--- config.mk ---
export PLATFORM = asap7
export DESIGN_NAME = id_ex_stage
export DESIGN_NICKNAME = d
export VERILOG_FILES = /design/src/rtl/id_ex_stage.sv
export SDC_FILE = /design/constraint.sdc
export NUM_CORES = 1
export LEC_CHECK = 0
export BUFFER_PORTS_ARGS = -buffer_cell BUFx2_ASAP7_75t_R
export CAP_MARGIN = 20
export CORE_ASPECT_RATIO = 2
export CORE_MARGIN = 3
export CORE_UTILIZATION = 47
export CORNER = TC
export DETAILED_ROUTE_END_ITERATION = 6
export PLACE_DENSITY = 0.82
export SETUP_SLACK_MARGIN = 2.0
export SKIP_LAST_GASP = 1
export SLEW_MARGIN = 25
export SYNTH_ARGS = -nofsm -noshare
export SYNTH_HDL_FRONTEND = slang
export SYNTH_SLANG_ARGS = --single-unit
--- constraint.sdc ---
# times in ps, capacitances in fF
create_clock -name clk -period 345 [get_ports clk]
set_input_delay 69 -clock clk [delete_from_list [all_inputs] [get_ports clk]]
set_output_delay 69 -clock clk [all_outputs]
set_load 2 [all_outputs]
--- src/rtl/id_ex_stage.sv ---
// rtl/id_ex_stage.sv - ID/EX pipeline register with operand forwarding and load-use detection
// Define IDEX_FORWARD_EN for MEM/WB forwarding; otherwise lu_stall covers every pending write.
module id_ex_stage #(
  parameter int LOGWIDTH = 5,
  parameter int REGBITS  = 5,
  localparam int W = 2 ** LOGWIDTH
) (
  input  logic               clk,
  input  logic               reset,
  input  logic               stall_e,
  input  logic               flush_e,
  input  logic [W-1:0]       id_rd1,
  input  logic [W-1:0]       id_rd2,
  input  logic [W-1:0]       id_imm,
  input  logic [REGBITS-1:0] id_rs,
  input  logic [REGBITS-1:0] id_rt,
  input  logic [REGBITS-1:0] id_rd,
  input  logic [2:0]         id_alu_f,
  input  logic               id_alusrc,
  input  logic               id_regdst,
  input  logic               id_regwrite,
  input  logic               id_memtoreg,
  input  logic               id_memwrite,
  input  logic               id_valid,
  input  logic               mem_regwrite,
  input  logic [REGBITS-1:0] mem_writereg,
  input  logic [W-1:0]       mem_aluout,
  input  logic               wb_regwrite,
  input  logic [REGBITS-1:0] wb_writereg,
  input  logic [W-1:0]       wb_result,
  output logic [W-1:0]       alu_a,
  output logic [W-1:0]       alu_b,
  output logic [2:0]         alu_f,
  output logic [W-1:0]       ex_writedata,
  output logic [REGBITS-1:0] ex_writereg,
  output logic               ex_regwrite,
  output logic               ex_memtoreg,
  output logic               ex_memwrite,
  output logic               ex_valid,
  output logic               lu_stall
);

  logic [W-1:0]       rd1_q, rd2_q, imm_q;
  logic [REGBITS-1:0] rs_q, rt_q, rd_q;
  logic [2:0]         f_q;
  logic               alusrc_q, regdst_q, regwrite_q, memtoreg_q, memwrite_q, valid_q;
  logic [W-1:0]       fwd_a, fwd_b;

  // Flush clears data fields too so a bubble is bit-for-bit identical to reset.
  always_ff @(posedge clk) begin
    if (reset || flush_e) begin
      rd1_q      <= '0;
      rd2_q      <= '0;
      imm_q      <= '0;
      rs_q       <= '0;
      rt_q       <= '0;
      rd_q       <= '0;
      f_q        <= '0;
      alusrc_q   <= 1'b0;
      regdst_q   <= 1'b0;
      regwrite_q <= 1'b0;
      memtoreg_q <= 1'b0;
      memwrite_q <= 1'b0;
      valid_q    <= 1'b0;
    end else if (!stall_e) begin
      rd1_q      <= id_rd1;
      rd2_q      <= id_rd2;
      imm_q      <= id_imm;
      rs_q       <= id_rs;
      rt_q       <= id_rt;
      rd_q       <= id_rd;
      f_q        <= id_alu_f;
      alusrc_q   <= id_alusrc;
      regdst_q   <= id_regdst;
      regwrite_q <= id_regwrite;
      memtoreg_q <= id_memtoreg;
      memwrite_q <= id_memwrite;
      valid_q    <= id_valid;
    end
  end

  assign ex_writereg = regdst_q ? rd_q : rt_q;

`ifdef IDEX_FORWARD_EN
  // MEM is younger than WB, so its value wins when both target the same register.
  always_comb begin
    fwd_a = rd1_q;
    if (rs_q != '0 && mem_regwrite && mem_writereg == rs_q)
      fwd_a = mem_aluout;
    else if (rs_q != '0 && wb_regwrite && wb_writereg == rs_q)
      fwd_a = wb_result;
  end

  always_comb begin
    fwd_b = rd2_q;
    if (rt_q != '0 && mem_regwrite && mem_writereg == rt_q)
      fwd_b = mem_aluout;
    else if (rt_q != '0 && wb_regwrite && wb_writereg == rt_q)
      fwd_b = wb_result;
  end

  assign lu_stall = valid_q & memtoreg_q & (rt_q != '0) &
                    ((rt_q == id_rs) | (rt_q == id_rt));
`else
  logic unused_fwd_inputs;
  assign unused_fwd_inputs = ^{mem_regwrite, mem_writereg, mem_aluout,
                               wb_regwrite, wb_writereg, wb_result, rs_q};

  assign fwd_a = rd1_q;
  assign fwd_b = rd2_q;

  // Without bypass paths any in-flight write must drain before a dependent reads.
  assign lu_stall = valid_q & regwrite_q & (ex_writereg != '0) &
                    ((ex_writereg == id_rs) | (ex_writereg == id_rt));
`endif

  assign alu_a        = fwd_a;
  assign alu_b        = alusrc_q ? imm_q : fwd_b;
  assign alu_f        = f_q;
  assign ex_writedata = fwd_b;
  assign ex_regwrite  = regwrite_q;
  assign ex_memtoreg  = memtoreg_q;
  assign ex_memwrite  = memwrite_q;
  assign ex_valid     = valid_q;

endmodule

--- asap7_excerpts/config.mk ---
# From asap7/config.mk (excerpt)
# The design's config.mk overrides what is set with ?=.
export DONT_USE_CELLS          = *x1p*_ASAP7* *xp*_ASAP7*
export DONT_USE_CELLS          += SDF* ICG*
export IO_PLACER_H             ?= M4
export IO_PLACER_V             ?= M5
export PLACE_DENSITY ?= 0.60
export MIN_ROUTING_LAYER       ?= M2
export MIN_CLK_ROUTING_LAYER   ?= M4
export MAX_ROUTING_LAYER       ?= M7
--- asap7_excerpts/tech.lef ---
# From asap7/lef/asap7_tech_1x_201209.lef (excerpt)
LAYER M2
  TYPE ROUTING ;
  DIRECTION HORIZONTAL ;
  WIDTH 0.018 ;
  PITCH 0.045 0.036 ;
END M2
LAYER M3
  TYPE ROUTING ;
  DIRECTION VERTICAL ;
  PITCH 0.036 ;
  WIDTH 0.018 ;
END M3
LAYER M4
  TYPE ROUTING ;
  DIRECTION HORIZONTAL ;
  PITCH 0.048 ;
  WIDTH 0.024 ;
END M4
LAYER M5
  TYPE ROUTING ;
  DIRECTION VERTICAL ;
  PITCH 0.048 ;
  WIDTH 0.024 ;
END M5
LAYER M6
  TYPE ROUTING ;
  DIRECTION HORIZONTAL ;
  PITCH 0.064 ;
  WIDTH 0.032 ;
END M6
LAYER M7
  TYPE ROUTING ;
  DIRECTION VERTICAL ;
  PITCH 0.064 ;
  WIDTH 0.032 ;
  TYPE ROUTING ;
  DIRECTION VERTICAL ;
END M7
# From asap7/lef/asap7sc7p5t_28_R_1x_220121a.lef (excerpt)
SITE asap7sc7p5t
  CLASS CORE ;
  SIZE 0.054 BY 0.270 ;
END asap7sc7p5t
--- asap7_excerpts/setRC.tcl ---
# From asap7/setRC.tcl (excerpt)
# Resistance in kohm and capacitance in fF, per um of wire. Final timing uses extracted values instead.
set_layer_rc -layer M2 -resistance 4.62311E-02 -capacitance 1.84542E-01
set_layer_rc -layer M3 -resistance 3.63251E-02 -capacitance 1.53955E-01
set_layer_rc -layer M4 -resistance 2.03083E-02 -capacitance 1.89434E-01
set_layer_rc -layer M5 -resistance 1.93005E-02 -capacitance 1.71593E-01
set_layer_rc -layer M6 -resistance 1.18619E-02 -capacitance 1.76146E-01
set_layer_rc -layer M7 -resistance 1.25311E-02 -capacitance 1.47030E-01
set_wire_rc -signal -resistance 3.23151E-02 -capacitance 1.73323E-01
set_wire_rc -clock -resistance 5.13971E-02 -capacitance 1.44549E-01
--- asap7_excerpts/cells.lib ---
/* An excerpt, not the whole library; the values are those that the flow read. Cells: for some kinds
   of gate, the type with the most total area after synthesis of run 1. Some cells of the worst
   setup path after layout of run 1 are included. Some of that path's arcs have their delay table,
   in full. Where several tables fit an arc's edges, the slowest sets its delay; tables that set no
   delay on this path are left out. Units and nominal conditions, the same in each file, are given
   once. Other cells, attributes and tables are omitted. */
/* asap7/lib/NLDM/asap7sc7p5t_AO_RVT_TT_nldm_211120.lib.gz */
library (asap7sc7p5t_AO_RVT_TT_nldm_211120) {
  delay_model : table_lookup;
  capacitive_load_unit (1,ff);
  leakage_power_unit : "1pW";
  time_unit : "1ps";
  voltage_unit : "1V";
  input_threshold_pct_fall : 50;
  input_threshold_pct_rise : 50;
  nom_temperature : 25;
  nom_voltage : 0.7;
  output_threshold_pct_fall : 50;
  output_threshold_pct_rise : 50;
  slew_lower_threshold_pct_fall : 10;
  slew_lower_threshold_pct_rise : 10;
  slew_upper_threshold_pct_fall : 90;
  slew_upper_threshold_pct_rise : 90;
  operating_conditions (PVT_0P7V_25C) {
    process : 1;
    temperature : 25;
    voltage : 0.7;
  }
  lu_table_template (delay_template_7x7_x1) {
    variable_1 : input_net_transition;
    variable_2 : total_output_net_capacitance;
  }
  cell (AOI21x1_ASAP7_75t_R) {
    area : 0.11664;
    pin (Y) {
      direction : output;
      function : "(!A1 * !B) + (!A2 * !B)";
      timing () {
        related_pin : "A1";
        timing_sense : negative_unate;
        timing_type : combinational;
        cell_rise (delay_template_7x7_x1) {
          index_1 ("5, 10, 20, 40, 80, 160, 320");
          index_2 ("0.36, 0.72, 1.44, 2.88, 5.76, 11.52, 23.04");
          values ( \
            "8.22399, 9.76198, 12.7172, 18.4167, 29.631, 51.928, 96.4664", \
            "9.4793, 11.0027, 13.9756, 19.7324, 31.0021, 53.3398, 97.9314", \
            "11.3523, 13.1862, 16.4899, 22.2574, 33.635, 56.0495, 100.545", \
            "14.0244, 16.2676, 20.1967, 27.066, 38.7575, 61.2457, 105.968", \
            "17.652, 20.5983, 25.655, 34.1031, 48.176, 71.9546, 116.575", \
            "22.6712, 26.352, 33.1994, 44.1674, 61.6613, 90.2957, 138.16", \
            "30.0148, 35.0415, 43.6457, 58.3242, 81.2766, 117.094, 175.025" \
          );
        }
      }
    }
    pin (A1) {
      direction : input;
      capacitance : 1.11252;
    }
    pin (A2) {
      direction : input;
      capacitance : 0.963289;
    }
    pin (B) {
      direction : input;
      capacitance : 1.13437;
    }
  }
}
/* asap7/lib/NLDM/asap7sc7p5t_INVBUF_RVT_TT_nldm_220122.lib.gz */
library (asap7sc7p5t_INVBUF_RVT_TT_nldm_211120) {
  cell (INVx1_ASAP7_75t_R) {
    area : 0.04374;
    leakage_power () {
      value : 51.1588;
    }
    pin (Y) {
      direction : output;
      function : "!A";
    }
    pin (A) {
      direction : input;
      capacitance : 0.619928;
    }
  }
}
/* asap7/lib/NLDM/asap7sc7p5t_OA_RVT_TT_nldm_211120.lib.gz */
library (asap7sc7p5t_OA_RVT_TT_nldm_211120) {
  cell (OA211x2_ASAP7_75t_R) {
    area : 0.11664;
    leakage_power () {
      value : 158.446;
    }
    pin (Y) {
      direction : output;
      function : "(A1 * B * C) + (A2 * B * C)";
    }
    pin (A1) {
      direction : input;
      capacitance : 0.488092;
    }
    pin (A2) {
      direction : input;
      capacitance : 0.516908;
    }
    pin (B) {
      direction : input;
      capacitance : 0.393812;
    }
    pin (C) {
      direction : input;
      capacitance : 0.404454;
    }
  }
}
/* asap7/lib/NLDM/asap7sc7p5t_SEQ_RVT_TT_nldm_220123.lib */
library (asap7sc7p5t_SEQ_RVT_TT_nldm_220123) {
  lu_table_template (delay_template_7x7) {
    variable_1 : input_net_transition;
    variable_2 : total_output_net_capacitance;
  }
  cell (DFFHQNx1_ASAP7_75t_R) {
    area : 0.2916;
    leakage_power () {
      value : 229.737;
    }
    pin (QN) {
      direction : output;
      function : "IQN";
      timing () {
        related_pin : "CLK";
        timing_sense : non_unate;
        timing_type : rising_edge;
        cell_fall (delay_template_7x7) {
          index_1 ("5, 10, 20, 40, 80, 160, 320");
          index_2 ("0.72, 1.44, 2.88, 5.76, 11.52, 23.04, 46.08");
          values ( \
            "45.3965, 50.6291, 58.9449, 71.3712, 92.0028, 130.155, 205.035", \
            "47.1353, 52.3665, 60.6831, 73.1098, 93.7363, 131.906, 206.78", \
            "50.4067, 55.6394, 63.9543, 76.3841, 97.0178, 135.181, 210.049", \
            "56.0443, 61.2689, 69.5821, 82.014, 102.663, 140.816, 215.688", \
            "63.7522, 69.0054, 77.3232, 89.7627, 110.403, 148.556, 223.446", \
            "74.2208, 79.4393, 87.7537, 100.194, 120.85, 159.017, 233.905", \
            "88.24, 93.4425, 101.744, 114.199, 134.848, 173.039, 247.907" \
          );
        }
      }
    }
    pin (CLK) {
      direction : input;
      capacitance : 0.474736;
    }
    pin (D) {
      direction : input;
      capacitance : 0.558822;
    }
    ff (IQN,IQNN) {
      clocked_on : "CLK";
      next_state : "!D";
    }
  }
}
/* asap7/lib/NLDM/asap7sc7p5t_SIMPLE_RVT_TT_nldm_211120.lib.gz */
library (asap7sc7p5t_SIMPLE_RVT_TT_nldm_211120) {
  lu_table_template (delay_template_7x7_x1) {
    variable_1 : input_net_transition;
    variable_2 : total_output_net_capacitance;
  }
  cell (NAND2x1_ASAP7_75t_R) {
    area : 0.08748;
    leakage_power () {
      value : 91.2355;
    }
    pin (Y) {
      direction : output;
      function : "(!A) + (!B)";
    }
    pin (A) {
      direction : input;
      capacitance : 0.990183;
    }
    pin (B) {
      direction : input;
      capacitance : 0.990331;
    }
  }
  cell (OR2x2_ASAP7_75t_R) {
    area : 0.08748;
    leakage_power () {
      value : 150.186;
    }
    pin (Y) {
      direction : output;
      function : "(A) + (B)";
    }
    pin (A) {
      direction : input;
      capacitance : 0.506717;
    }
    pin (B) {
      direction : input;
      capacitance : 0.520764;
    }
  }
  cell (XNOR2x2_ASAP7_75t_R) {
    area : 0.16038;
    pin (Y) {
      direction : output;
      function : "(A * B) + (!A * !B)";
      timing () {
        related_pin : "B";
        timing_sense : negative_unate;
        timing_type : combinational;
        when : "!A";
        cell_fall (delay_template_7x7_x1) {
          index_1 ("5, 10, 20, 40, 80, 160, 320");
          index_2 ("1.44, 2.88, 5.76, 11.52, 23.04, 46.08, 92.16");
          values ( \
            "34.1295, 37.7838, 43.7251, 54.0229, 73.1925, 110.789, 185.707", \
            "35.6131, 39.2336, 45.1802, 55.4651, 74.6497, 112.252, 187.178", \
            "38.2382, 41.883, 47.8217, 58.1077, 77.2829, 114.908, 189.825", \
            "42.1618, 45.8018, 51.7357, 62.0223, 81.1895, 118.785, 193.701", \
            "47.7911, 51.4048, 57.3205, 67.564, 86.7248, 124.338, 199.27", \
            "55.7011, 59.3283, 65.2642, 75.5284, 94.6766, 132.29, 207.137", \
            "66.5066, 70.1011, 76.0546, 86.3914, 105.582, 143.169, 218.006" \
          );
        }
      }
    }
    pin (A) {
      direction : input;
      capacitance : 0.972655;
    }
    pin (B) {
      direction : input;
      capacitance : 0.940348;
    }
  }
}
==> The excerpt's cells in the synthesized netlist of run 1 <==
{ "synth_cell_usage": {"columns": ["cell_type", "count", "total_area_um2"], "rows": [
  ["DFFHQNx1", 115, 33.534],
  ["OA211x2", 114, 13.297],
  ["OR2x2", 103, 9.010],
  ["INVx1", 109, 4.768],
  ["NAND2x1", 43, 3.762],
  ["XNOR2x2", 10, 1.604],
  ["AOI21x1", 1, 0.117],
  ["other types (10)", 95, 8.238],
  ["all cells", 590, 74.329]
]} }

==> Worst setup path after layout of run 1, arc by arc <==
Extracted parasitics: loads include the wires, and delays are computed at the effective capacitance, not at the whole load.
{ "layout_launch": {"path_kind": "register -> output", "launch_clock_arrival_ps": 81.6} }
{ "layout_arcs": {"columns": ["cell_type", "arc", "edges", "input_wire_delay_ps", "in_slew_ps", "load_cap_fF", "arc_delay_ps"], "rows": [
  ["DFFHQNx1", "CLK to QN", "rise to fall", 0.0, 15.0, 4.40, 68.5],
  ["INVx2", "A to Y", "fall to rise", 0.7, 47.0, 4.61, 26.1],
  ["AO21x2", "A1 to Y", "rise to rise", 0.4, 32.7, 3.71, 31.4],
  ["XNOR2x2", "B to Y", "rise to fall", 0.4, 22.4, 0.79, 37.1],
  ["OR5x1", "D to Y", "fall to fall", 0.1, 9.6, 1.61, 51.1],
  ["AOI21x1", "A1 to Y", "fall to rise", 0.2, 23.1, 0.71, 13.6],
  ["BUFx3", "A to Y", "rise to rise", 0.0, 14.9, 2.58, 20.5]
]} }
{ "layout_path_end": {"t_arrival_ps": 332.0, "required_time_ps": 276.0, "slack_ps": -56.0} }

==> results of run 1 <==
-- layout make-up --
type,instances,area (µm²)
Clock buffer,24,5.37
Clock inverter,8,0.642
Fill cell,776,53.3
Inverter,110,4.84
Multi-Input combinational cell,321,32.8
Sequential cell,115,33.5
Tap cell,128,3.73
Timing Repair Buffer,245,18.7
-- kinds of logic after synthesis --
logic type / synth area share [%]
compound gates: 23.2
buf+inv: 10.8
flops: 45.1
simple gates: 18.7
xor+xnor: 2.16
-- layer usage --
metal,up-vias,part of all wire (%),global-route usage (%)
M1,2344,-,-
M4,156,16,6.31
M7,-,0,0
M2,3073,27,10.9
M6,0,0,0
M3,436,44,14.0
M5,0,13,6.37
-- stage by stage --
stage / TNS (ps) / utilization, % / instance area, µm² / std cells
finish: -56.0 / 65.2 / 99.7 / 951
floorplan: 0 / - / 74.3 / 590
detailed placement: 0 / 60.6 / 92.7 / 914
global placement: 0 / 60.6 / 92.7 / 914
global route: -132 / 65.2 / 99.7 / 951
CTS: -61.3 / 64.8 / 99.2 / 949
-- registers in the layout, summed over array words and instances, names as in the netlist --
signal / flops
rd_q: 5
ex_memwrite: 1
ex_memtoreg: 1
regdst_q: 1
ex_valid: 1
alu_a: 32
alu_f: 3
ex_regwrite: 1
rt_q: 5
ex_writedata: 32
imm_q: 32
alusrc_q: 1
-- cell usage after synthesis, drive strengths merged --
master,instances,area share [%]
DFFHQN,115,45
AO21,6,0.77
OA211,114,18
BUF,44,4.3
OR2,103,12
INV,110,6.5
AND2,7,0.82
AND5,1,0.16
OR5,2,0.31
OA21,32,4.4
NAND2,43,5.1
OR3,1,0.12
AOI21,1,0.16
XNOR2,10,2.2
NOR2,1,0.12
-- power by group --
group / internal [µW] / switching, µW
clock: 338 / 175
combinational: 92.4 / 72.1
sequential: 416 / 8.07
total: 846 / 255
-- critical path, cell delays in order, from the launching register on --
cell,delay [ps]
DFFHQNx1,69
INVx2,26
AO21x2,31
XNOR2x2,37
OR5x1,51
AOI21x1,14
BUFx3,20
-- how the worst max path moves through the flow --
stage,cells past startpoint,endpoint,from
final,6,lu_stall,regdst_q
after global routing,6,lu_stall,regdst_q
after CTS,6,lu_stall,regdst_q
after detailed placement,6,lu_stall,regdst_q
after global placement,6,lu_stall,regdst_q
after floorplan,5,lu_stall,regdst_q
-- timing repair --
action,4_1_cts,5_1_grt
resized for setup,6,4
setup buffers,3,0
setup endpoints to repair,31,17
cloned,0,2
pin swaps,3,1
==> results by stage, run 1 <==
Run status:
- The run finished, with violations left.
- The checks that failed: negative setup slack.

Clocking:
- TritonCTS built the clock tree.
- The post-cts hold buffer count is 0.
- After clock tree synthesis, the clock-pin slew on the worst setup and hold paths is 16 ps.
- The clock reaches the later pin of the worst-skew pair after 83 ps.
- The maximum clock path buffer count is 2.
- The clock sink count is 115.
- The CTS H-tree depth is 4.
- The root buffer cell is BUFx4.
- The TritonCTS buffer count is 17.

Drt:
- The length of routed wiring on M2 is 624 µm.
- In this run the remaining antenna-violating nets after routing total 0.
- Dividing the detail-routed wire length by the instance count gives 2.44 µm.
- The vias after detailed routing is 6,009.
- In this run, the number of DRC markers left after iteration 0 of detailed routing was 211.
- In the detailed route, the total length drawn on M4 is 368 µm.
- The detailed-routed wire length on M3 is 1020 µm.
- The iteration count of the initial detailed-routing pass is 4.
- The overall routed net length is 2320 µm.
- Dividing the detail-routed via count by the number of cells gives 6.32.
- The post-detailed-route DRC marker count is 0.

Setup path:
- STA classifies the critical path endpoint as a primary output.
- The class of the most critical setup path is reg -> out.
- The worst flop-to-flop path endpoint is alusrc_q.
- The number of cells on the worst reg-to-reg path is 3.
- The largest fanout on the critical path is 6.
- The startpoint identified for the worst register-to-register timing path is alusrc_q.
- The setup check on the worst reg-to-reg path leaves a slack of 182 ps.
- The endpoint required time on the critical path is 276 ps.
- The startpoint class of the critical path is a flip-flop.
- Data arrives at the worst endpoint at 332 ps.

STA:
- The number of max-slew violations in the final report was 0.
- Setup repair after global routing could not meet its margin everywhere.
- Setup violations remaining at the end of the flow were counted as 1.
- For the pin with the worst max-slew slack, the measured transition is 149 ps.
- On the final layout, the worst hold slack is 17.9 ps.
- The maximum achievable frequency is 2.49 GHz.
- Clock skew on the completed layout was measured at 0 ps.
- The final critical path takes up 116% of the cycle.
- The normalized max-slew margin is 53.4%.
- The final critical delay including setup and external delays is 401 ps.
- After layout, the worst setup slack is -56.0 ps.
- The hold violation count in the final report was 0.

Finish:
- The final net count is 1,010.
- The synthesis-to-layout area growth is 34.2%.
- Cells with a size suffix above 1 make up 67.1% of the layout.
- The antenna diode count is 0.
- Leaving out fill and tap cells, the most frequent cell in the layout is BUFx2.
- In the layout the commonest cells are 231 x BUFx2, 114 x OA211x2, 114 x DFFHQNx1.

Placed design:
- In this run the tool buffered the top-level ports with 232 buffer cells.
- At the placement stage, the worst setup path has a slack of 25.2 ps.
- At the end of routability-driven placement, the weighted congestion stood at 0.561.
- The sum of net half-perimeters after detailed placement is 1820 µm.

Power:
- The highest ir drop seen on vdd is 4.36 mV.
- For this design the ratio of total power to cell area is 11,000 nW/µm².
- The static leakage power is 0.0963 µW.
- The total power is 1100 µW.

Global route:
- The total congestion overflow is 0.
- The pin count of the biggest net entering global routing is 81.
- The first global-routing pass estimated 3270 µm of wire.
- The via count of the first global-routing pass is 5,793.
- In the global route stage, overall resource usage came out at 7.52%.

Job:
- The total of max-cap violations is 0.

Floorplan:
- For this configuration, the core starts out at a cell density of 48.6%.
- The I/O pin total is 309.
- The die is 14.9 µm wide.
- The floorplan has 64 rows.
- The region available for standard cell placement spans 153 µm².
- The die outline area is 354 µm².
- The floorplan die height is 23.8 µm.

Synth:
- When the netlist entered floorplanning its net count stood at 790.
- In this run the cell area of the synthesized design comes to 74.3 µm².
- The number of synthesized register bits is 115.
- The total number of yosys warnings is 1.
- The sequential cell area fraction in the yosys report is 45.1%.
- The average cell area after synthesis is 0.126 µm².
- The count of mapped cells out of synthesis is 590.
- Synthesis instantiated 17 different standard cells from the library.

Min path:
- The tightest min-delay check is of the in -> reg type.
- The startpoint identified for the worst hold timing path is id_rd[4].
- For hold timing, the worst endpoint is rd_q[4].
- Counting instances, the worst hold path has a depth of 2.
Power figures use the tool's default switching activity.
==> inputs of run 2 (changes only) <==
CORE_UTILIZATION = 48   (was 47)
CTS_BUF_LIST = BUFx2_ASAP7_75t_R   (was unset)
CTS_CLUSTER_SIZE = 24   (was unset)
PLACE_DENSITY = 0.84   (was 0.82)
clock period = 380 ps   (was 345 ps; I/O delays follow)
==> run 2 against run 1 <==
Effect of this change: the run still ends with negative setup slack unresolved; combinational power decreased by 12%; global-route usage is essentially flat; critical path type unchanged; routed wire length is 3.2% lower; total power decreased by 34%; worst hold slack improved by 1.8 ps; largest cell class unchanged.
==> results by stage, run 2 (synthesis results as in run 1) <==
Setup path:
- The data arrival time of the critical path is 334 ps.
- The endpoint required time on the critical path is 304 ps.
- The number of buffers and inverters on the critical path is 2.
- The slowest stage cell on the critical path is DFFHQNx1.
- The worst register-to-register path ends at alusrc_q.
- For this run, the slowest stage of the critical path takes 72 ps.
- Along the worst path, the maximum fanout reaches 6.
- In this design, the largest share of critical-path delay is due to flip-flops.
- The class of the most critical setup path is reg -> out.
- STA classifies the critical path endpoint as a primary output.
- The reg-to-reg startpoint is alusrc_q.
- The signal on the critical path passes through INVx2, AO21x2, XNOR2x2, OR5x1, AOI21x1, BUFx3.
- The worst register-to-register path has a setup slack of 225 ps.
- The number of cells on the worst reg-to-reg path is 3.
- STA classifies the critical path startpoint as a flip-flop.

Drt:
- After detailed routing, the wire length on M2 is 613 µm.
- The detailed-routed wire length on M3 is 949 µm.
- For this block, the routed nets add up to 2240 µm of wire.
- The routed design uses 366 µm of M4 wire.
- The first detailed-routing pass ran for 4 iterations.
- The detailed router finished its first iteration with 174 violations.
- The vias per cell is 6.16.
- The post-detailed-route DRC marker count is 0.
- The vias after detailed routing is 5,837.
- Dividing the detail-routed wire length by the instance count gives 2.37 µm.
- Once detail routing completed, the nets flagged for antenna violations numbered 0.

STA:
- The setup-violating endpoint count in the final report is 1.
- The transition time at the pin with the least slew margin is 147 ps.
- The routed design could run at a clock period as short as 410 ps.
- The hold slack is 19.7 ps.
- Setup repair after global routing could not meet its margin everywhere.
- The setup total negative slack is -29.7 ps.
- The fraction of the cycle the final worst path needs is 108%.
- The clock skew is 0 ps.
- The maximum achievable frequency is 2.44 GHz.
- The worst pin sits at a relative slew slack of 53.9%.
- The hold violation count in the final report was 0.
- The worst path setup slack after routing is -29.7 ps.
- The number of max-slew violations in the final report is 0.

Finish:
- The post-route netlist has 66.8% of its cells at a drive strength greater than 1.
- The final net count is 1,006.
- Across the whole layout, storage elements account for 33.5 µm².
- The antenna diode count is 0.
- The filler cell count is 786.
- Leaving out fill and tap cells, the most frequent cell in the layout is BUFx2.
- The post-route cell area is 95.0 µm².
- Relative to the synthesized area, the layout overhead comes to 27.8%.
- Summing all multi-input logic gate instances after layout gives 32.8 µm².
- In the layout the commonest cells are 248 x BUFx2, 114 x OA211x2, 114 x DFFHQNx1.

Placed design:
- The sum of net half-perimeters after detailed placement is 1810 µm.
- The total cell area at the placement stage is 92.6 µm².
- The final RePlAce weighted congestion is 0.567.
- The count of buffers from port buffering is 232.

Global route:
- The pin count of the biggest net entering global routing is 75.
- The global routing usage summed across all routing layers is 7.55%.
- The via count of the first global-routing pass came to 5,855.
- The first-pass GRT wire length is 3210 µm.
- Global routing finished with a remaining overflow of 0.

Clocking:
- CTS saw 115 sinks.
- CTS placed an instance of BUFx2 at the clock tree root.
- After clock tree synthesis, the clock-pin slew on the worst setup and hold paths is 34 ps.
- The maximum clock path buffer count is 2.
- The TritonCTS clock tree is built.
- In this run the number of H-tree levels came out at 4.
- For the worst-skew pair, the clock arrives at the later sink with an insertion delay of 80 ps.
- TritonCTS created 17 clock buffers.

Floorplan:
- Measured along the y axis, the die boundary spans 23.6 µm.
- The floorplan row count is 64.
- The die covers 349 µm².
- The initial cell density of the core is 49.2%.
- The floorplan step defined a core boundary enclosing 151 µm².
- During I/O placement, the number of pins put on the boundary was 309.
- The horizontal extent of the die is 14.8 µm.

Power:
- The highest ir drop seen on vdd is 1.82 mV.
- Power spread over the standard cell area amounts to 7600 nW/µm².
- The static leakage power is 0.0873 µW.

Job:
- The tool flagged a number of max-cap violations equal to 0.

Min path:
- The number of cells on the worst hold path is 2.
- The beginning of the worst hold path is id_alusrc.
- The destination of the worst hold path is alusrc_q.
- The min-delay analysis places its worst path in the category in -> reg.

Run status:
- The checks that failed: negative setup slack.
- The flow ran to the end, but the final reports show violations.
run 2: layer usage:
layer  GRT usage [%]  vias to the layer above  share of wire [%]
M1                 -                     2336                  -
M3              13.3                      416                 42
M5              6.97                        2                 14
M7                 0                        -                  0
M2              11.3                     2933                 27
M4              6.17                      150                 16
M6                 0                        0                  0
run 2: power by group:
group / internal (µW) / leakage [µW] / switching [µW] / total [µW]
sequential: 372 / 0.0257 / 7.08 / 380
combinational: 81.6 / 0.0595 / 64.4 / 146
clock: 58.3 / 0.00210 / 138 / 196
run 2: worst max-delay path by stage:
| stage | depth (start not counted) | end | slack (ps) | start |
|---|---|---|---|---|
| final | 6 | lu_stall | -30 | regdst_q |
| after global routing | 6 | lu_stall | -44 | regdst_q |
| after CTS | 6 | lu_stall | -33 | regdst_q |
| after detailed placement | 6 | lu_stall | 57 | regdst_q |
| after global placement | 6 | lu_stall | 56 | regdst_q |
| after floorplan | 5 | lu_stall | 90 | regdst_q |
run 2: stage by stage:
| stage | utilization (%) | total power, µW | instances | setup WS [ps] |
|---|---|---|---|---|
| finish | 62.8 | 722 | 947 | -29.7 |
| global route | 62.8 | 743 | 947 | -44.2 |
| CTS | 62.8 | 726 | 946 | -33.2 |
| detailed placement | 61.3 | 542 | 914 | 56.8 |
| global placement | 61.3 | 540 | 914 | 56.1 |
| floorplan | - | 491 | 590 | 90.0 |
run 2: cell type report:
cell class,instances,share of cell area [%]
Clock buffer,18,1.38
Clock inverter,14,0.952
Inverter,110,5.10
Multi-Input combinational cell,321,34.5
Sequential cell,115,35.3
Tap cell,128,3.93
Timing Repair Buffer,241,18.8
run 2: what timing repair did:
action / in CTS / in global routing
setup buffers: 0 / 1
setup endpoints to repair: 1 / 29
hold buffers: 0 / 0
gates resized for setup: 3 / 0
pin swaps: 2 / 0
==> inputs of run 3 (changes only) <==
CORE_UTILIZATION = 50   (was 48)
PLACE_DENSITY = 0.86   (was 0.84)
clock period = 530 ps   (was 380 ps; I/O delays follow)
==> run 3 against run 2 <==
Effect of this change: the run now ends clean; core utilization grew 2.9 points; clock-buffer cell count is the same; non-clock buffer count shrank 4; sequential power shrank 28%; worst hold slack gained 32 ps; sequential share of layout area grew 0.19 points; critical endpoint unchanged.
==> results by stage, run 3 (synthesis results as in run 1) <==
Setup path:
- The nature of the critical path endpoint is a primary output.
- At the worst endpoint, the required time is 424 ps.
- The data arrival time of the critical path is 339 ps.
- The largest fanout on the critical path is 6.
- The setup path with the least slack is of type reg -> out.
- The startpoint class of the critical path is a flip-flop.

Clocking:
- Counting the buffers created by CTS gives 17.
- The root buffer cell is BUFx2.
- CTS saw 115 sinks.
- TritonCTS built the clock tree.
- The number of setup buffers added after CTS is 0.
- The later pin in the worst-skew pair is clocked with a latency of 82 ps.
- The post-cts hold buffer count is 0.
- The H-tree generated during clock tree synthesis spans 4 levels.
- The number of cells upsized or downsized after cts is 0.
- The register clock-pin slew on the reported worst setup and hold paths is 33 ps.
- The maximum clock path buffer count is 2.

STA:
- On the final layout, the worst hold slack is 51.3 ps.
- The clock skew is 0 ps.
- The hold violation count in the final report is 0.
- Setup violations remaining at the end of the flow were counted as 0.
- For the pin with the worst max-slew slack, the measured transition is 165 ps.
- Of the available clock period, the critical path in the final layout requires 83.9%.
- Setup repair after global routing left no endpoint under its margin.
- The setup total negative slack is 0 ps.
- The clock period could shrink to 445 ps.
- In this run the tightest slew margin relative to its limit is 48.6%.
- Derived from the worst setup path, the maximum achievable clock frequency is 2.25 GHz.
- The number of max-slew violations in the final report was 0.

Finish:
- 0 antenna diodes ended up in the layout.
- The number of non-filler instances in the completed layout is 937.
- After the last flow step, the layout net total stands at 1,002.
- The leading cell type in the layout, fill and taps excluded is BUFx2.
- Leaving out fill and tap cells, the most frequent cells in the layout are 249 x BUFx2, 114 x OA211x2, 114 x DFFHQNx1.
- From synthesis to final layout, the design area changed by 27.1%.
- The post-route netlist has 66.3% of its cells at a drive strength greater than 1.
- Summing all non-filler instances in the final layout gives an area of 94.5 µm².
- The utilization of the core after routing is 65.7%.

Power:
- The static leakage power is 0.0868 µW.
- Power spread over the standard cell area amounts to 5460 nW/µm².
- IR analysis of the VDD net gives a maximum drop of 1.93 mV.

Run status:
- The run finished with clean final reports.

Floorplan:
- The horizontal extent of the die is 14.6 µm.
- The I/O pin total is 309.
- Measured along the y axis, the die boundary spans 23.2 µm.
- The core region is 144 µm².
- Row generation in the floorplan step produced 62 rows.
- The initial cell density of the core is 51.7%.
- The die outline area is 340 µm².

Placed design:
- The number of placed instances with taps included is 907.
- Routability-driven placement finished with a final weighted congestion of 0.545.
- The placed instances occupy a cell area of 92.3 µm².
- The count of buffers from port buffering is 232.
- The wire-length estimate of the detail-placed layout is 1810 µm.

Drt:
- The iteration count of the initial detailed-routing pass is 4.
- In the routed design, unresolved DRC markers number 0.
- The overall routed net length is 2250 µm.
- The vias per cell is 6.23.
- The vias after detailed routing is 5,842.
- The length of routed wiring on M2 is 582 µm.
- The total length of routed M4 wires is 384 µm.
- The detail route stage leaves a number of antenna-violating nets equal to 0.
- The uppermost metal layer occupied by signal nets is M5.
- The detail-routed net length per standard cell is 2.40 µm.
- After the first detailed-routing iteration, the DRC count stood at 184.
- The detailed-routed wire length on M3 is 974 µm.

Global route:
- Across every metal layer, demand over resource in global routing totals 7.75%.
- The first-pass GRT wire length is 3230 µm.
- The via count of the first global-routing pass is 5,823.
- For this run the aggregate overflow at the end of global routing stands at 0.
- Entering global routing, the biggest net connects 127 pins.

Min path:
- The path class of the tightest hold or removal check is in -> reg.

Job:
- The total of max-cap violations is 0.
run 3: cell types whose count changed in the layout (fill, tap and decap cells not counted), sizes merged:
cell  before  now
BUF      259  255
INV      124  122
run 3: worst max-delay path, cell delays in order (launching register included):
cell	delay [ps]
DFFHQNx1	74
INVx2	26
AO21x1	34
XNOR2x2	40
OR5x1	47
AOI21x1	13
BUFx2	23
run 3: final timing paths:
kind                                 from   endpoint  slack [ps]  cells past startpoint
worst max register to register   alusrc_q   alusrc_q         351                      2
worst max-delay path             regdst_q   lu_stall          85                      6
worst min-delay path             id_rd[1]    rd_q[1]          51                      2
worst min register to register  imm_q[10]  imm_q[10]          74                      2
run 3: layout make-up:
type,count,area (µm²)
Tap cell,124,3.62
Sequential cell,115,33.5
Clock inverter,12,0.860
Fill cell,767,49.3
Clock buffer,18,1.31
Multi-Input combinational cell,321,32.8
Timing Repair Buffer,237,17.5
Inverter,110,4.84
run 3: metal layers:
metal | vias to the layer above | GRT usage (%)
M3 | 407 | 14.5
M5 | 0 | 6.47
M1 | 2326 | -
M2 | 2940 | 10.8
M6 | 0 | 0
M7 | - | 0
M4 | 169 | 6.96
run 3: power by group:
part	internal, µW	switching [µW]	leakage, µW
registers	267	5.79	0.0257
logic	58.3	45.6	0.0589
clock network	41.9	97.0	0.00212
run 3: per-stage QoR:
stage	worst slack, ps	total power (µW)
6_report	85.4	516
5_1_grt	69.7	531
4_1_cts	81.7	519
3_5_place_dp	177	389
3_3_place_gp	175	387
2_1_floorplan	210	352
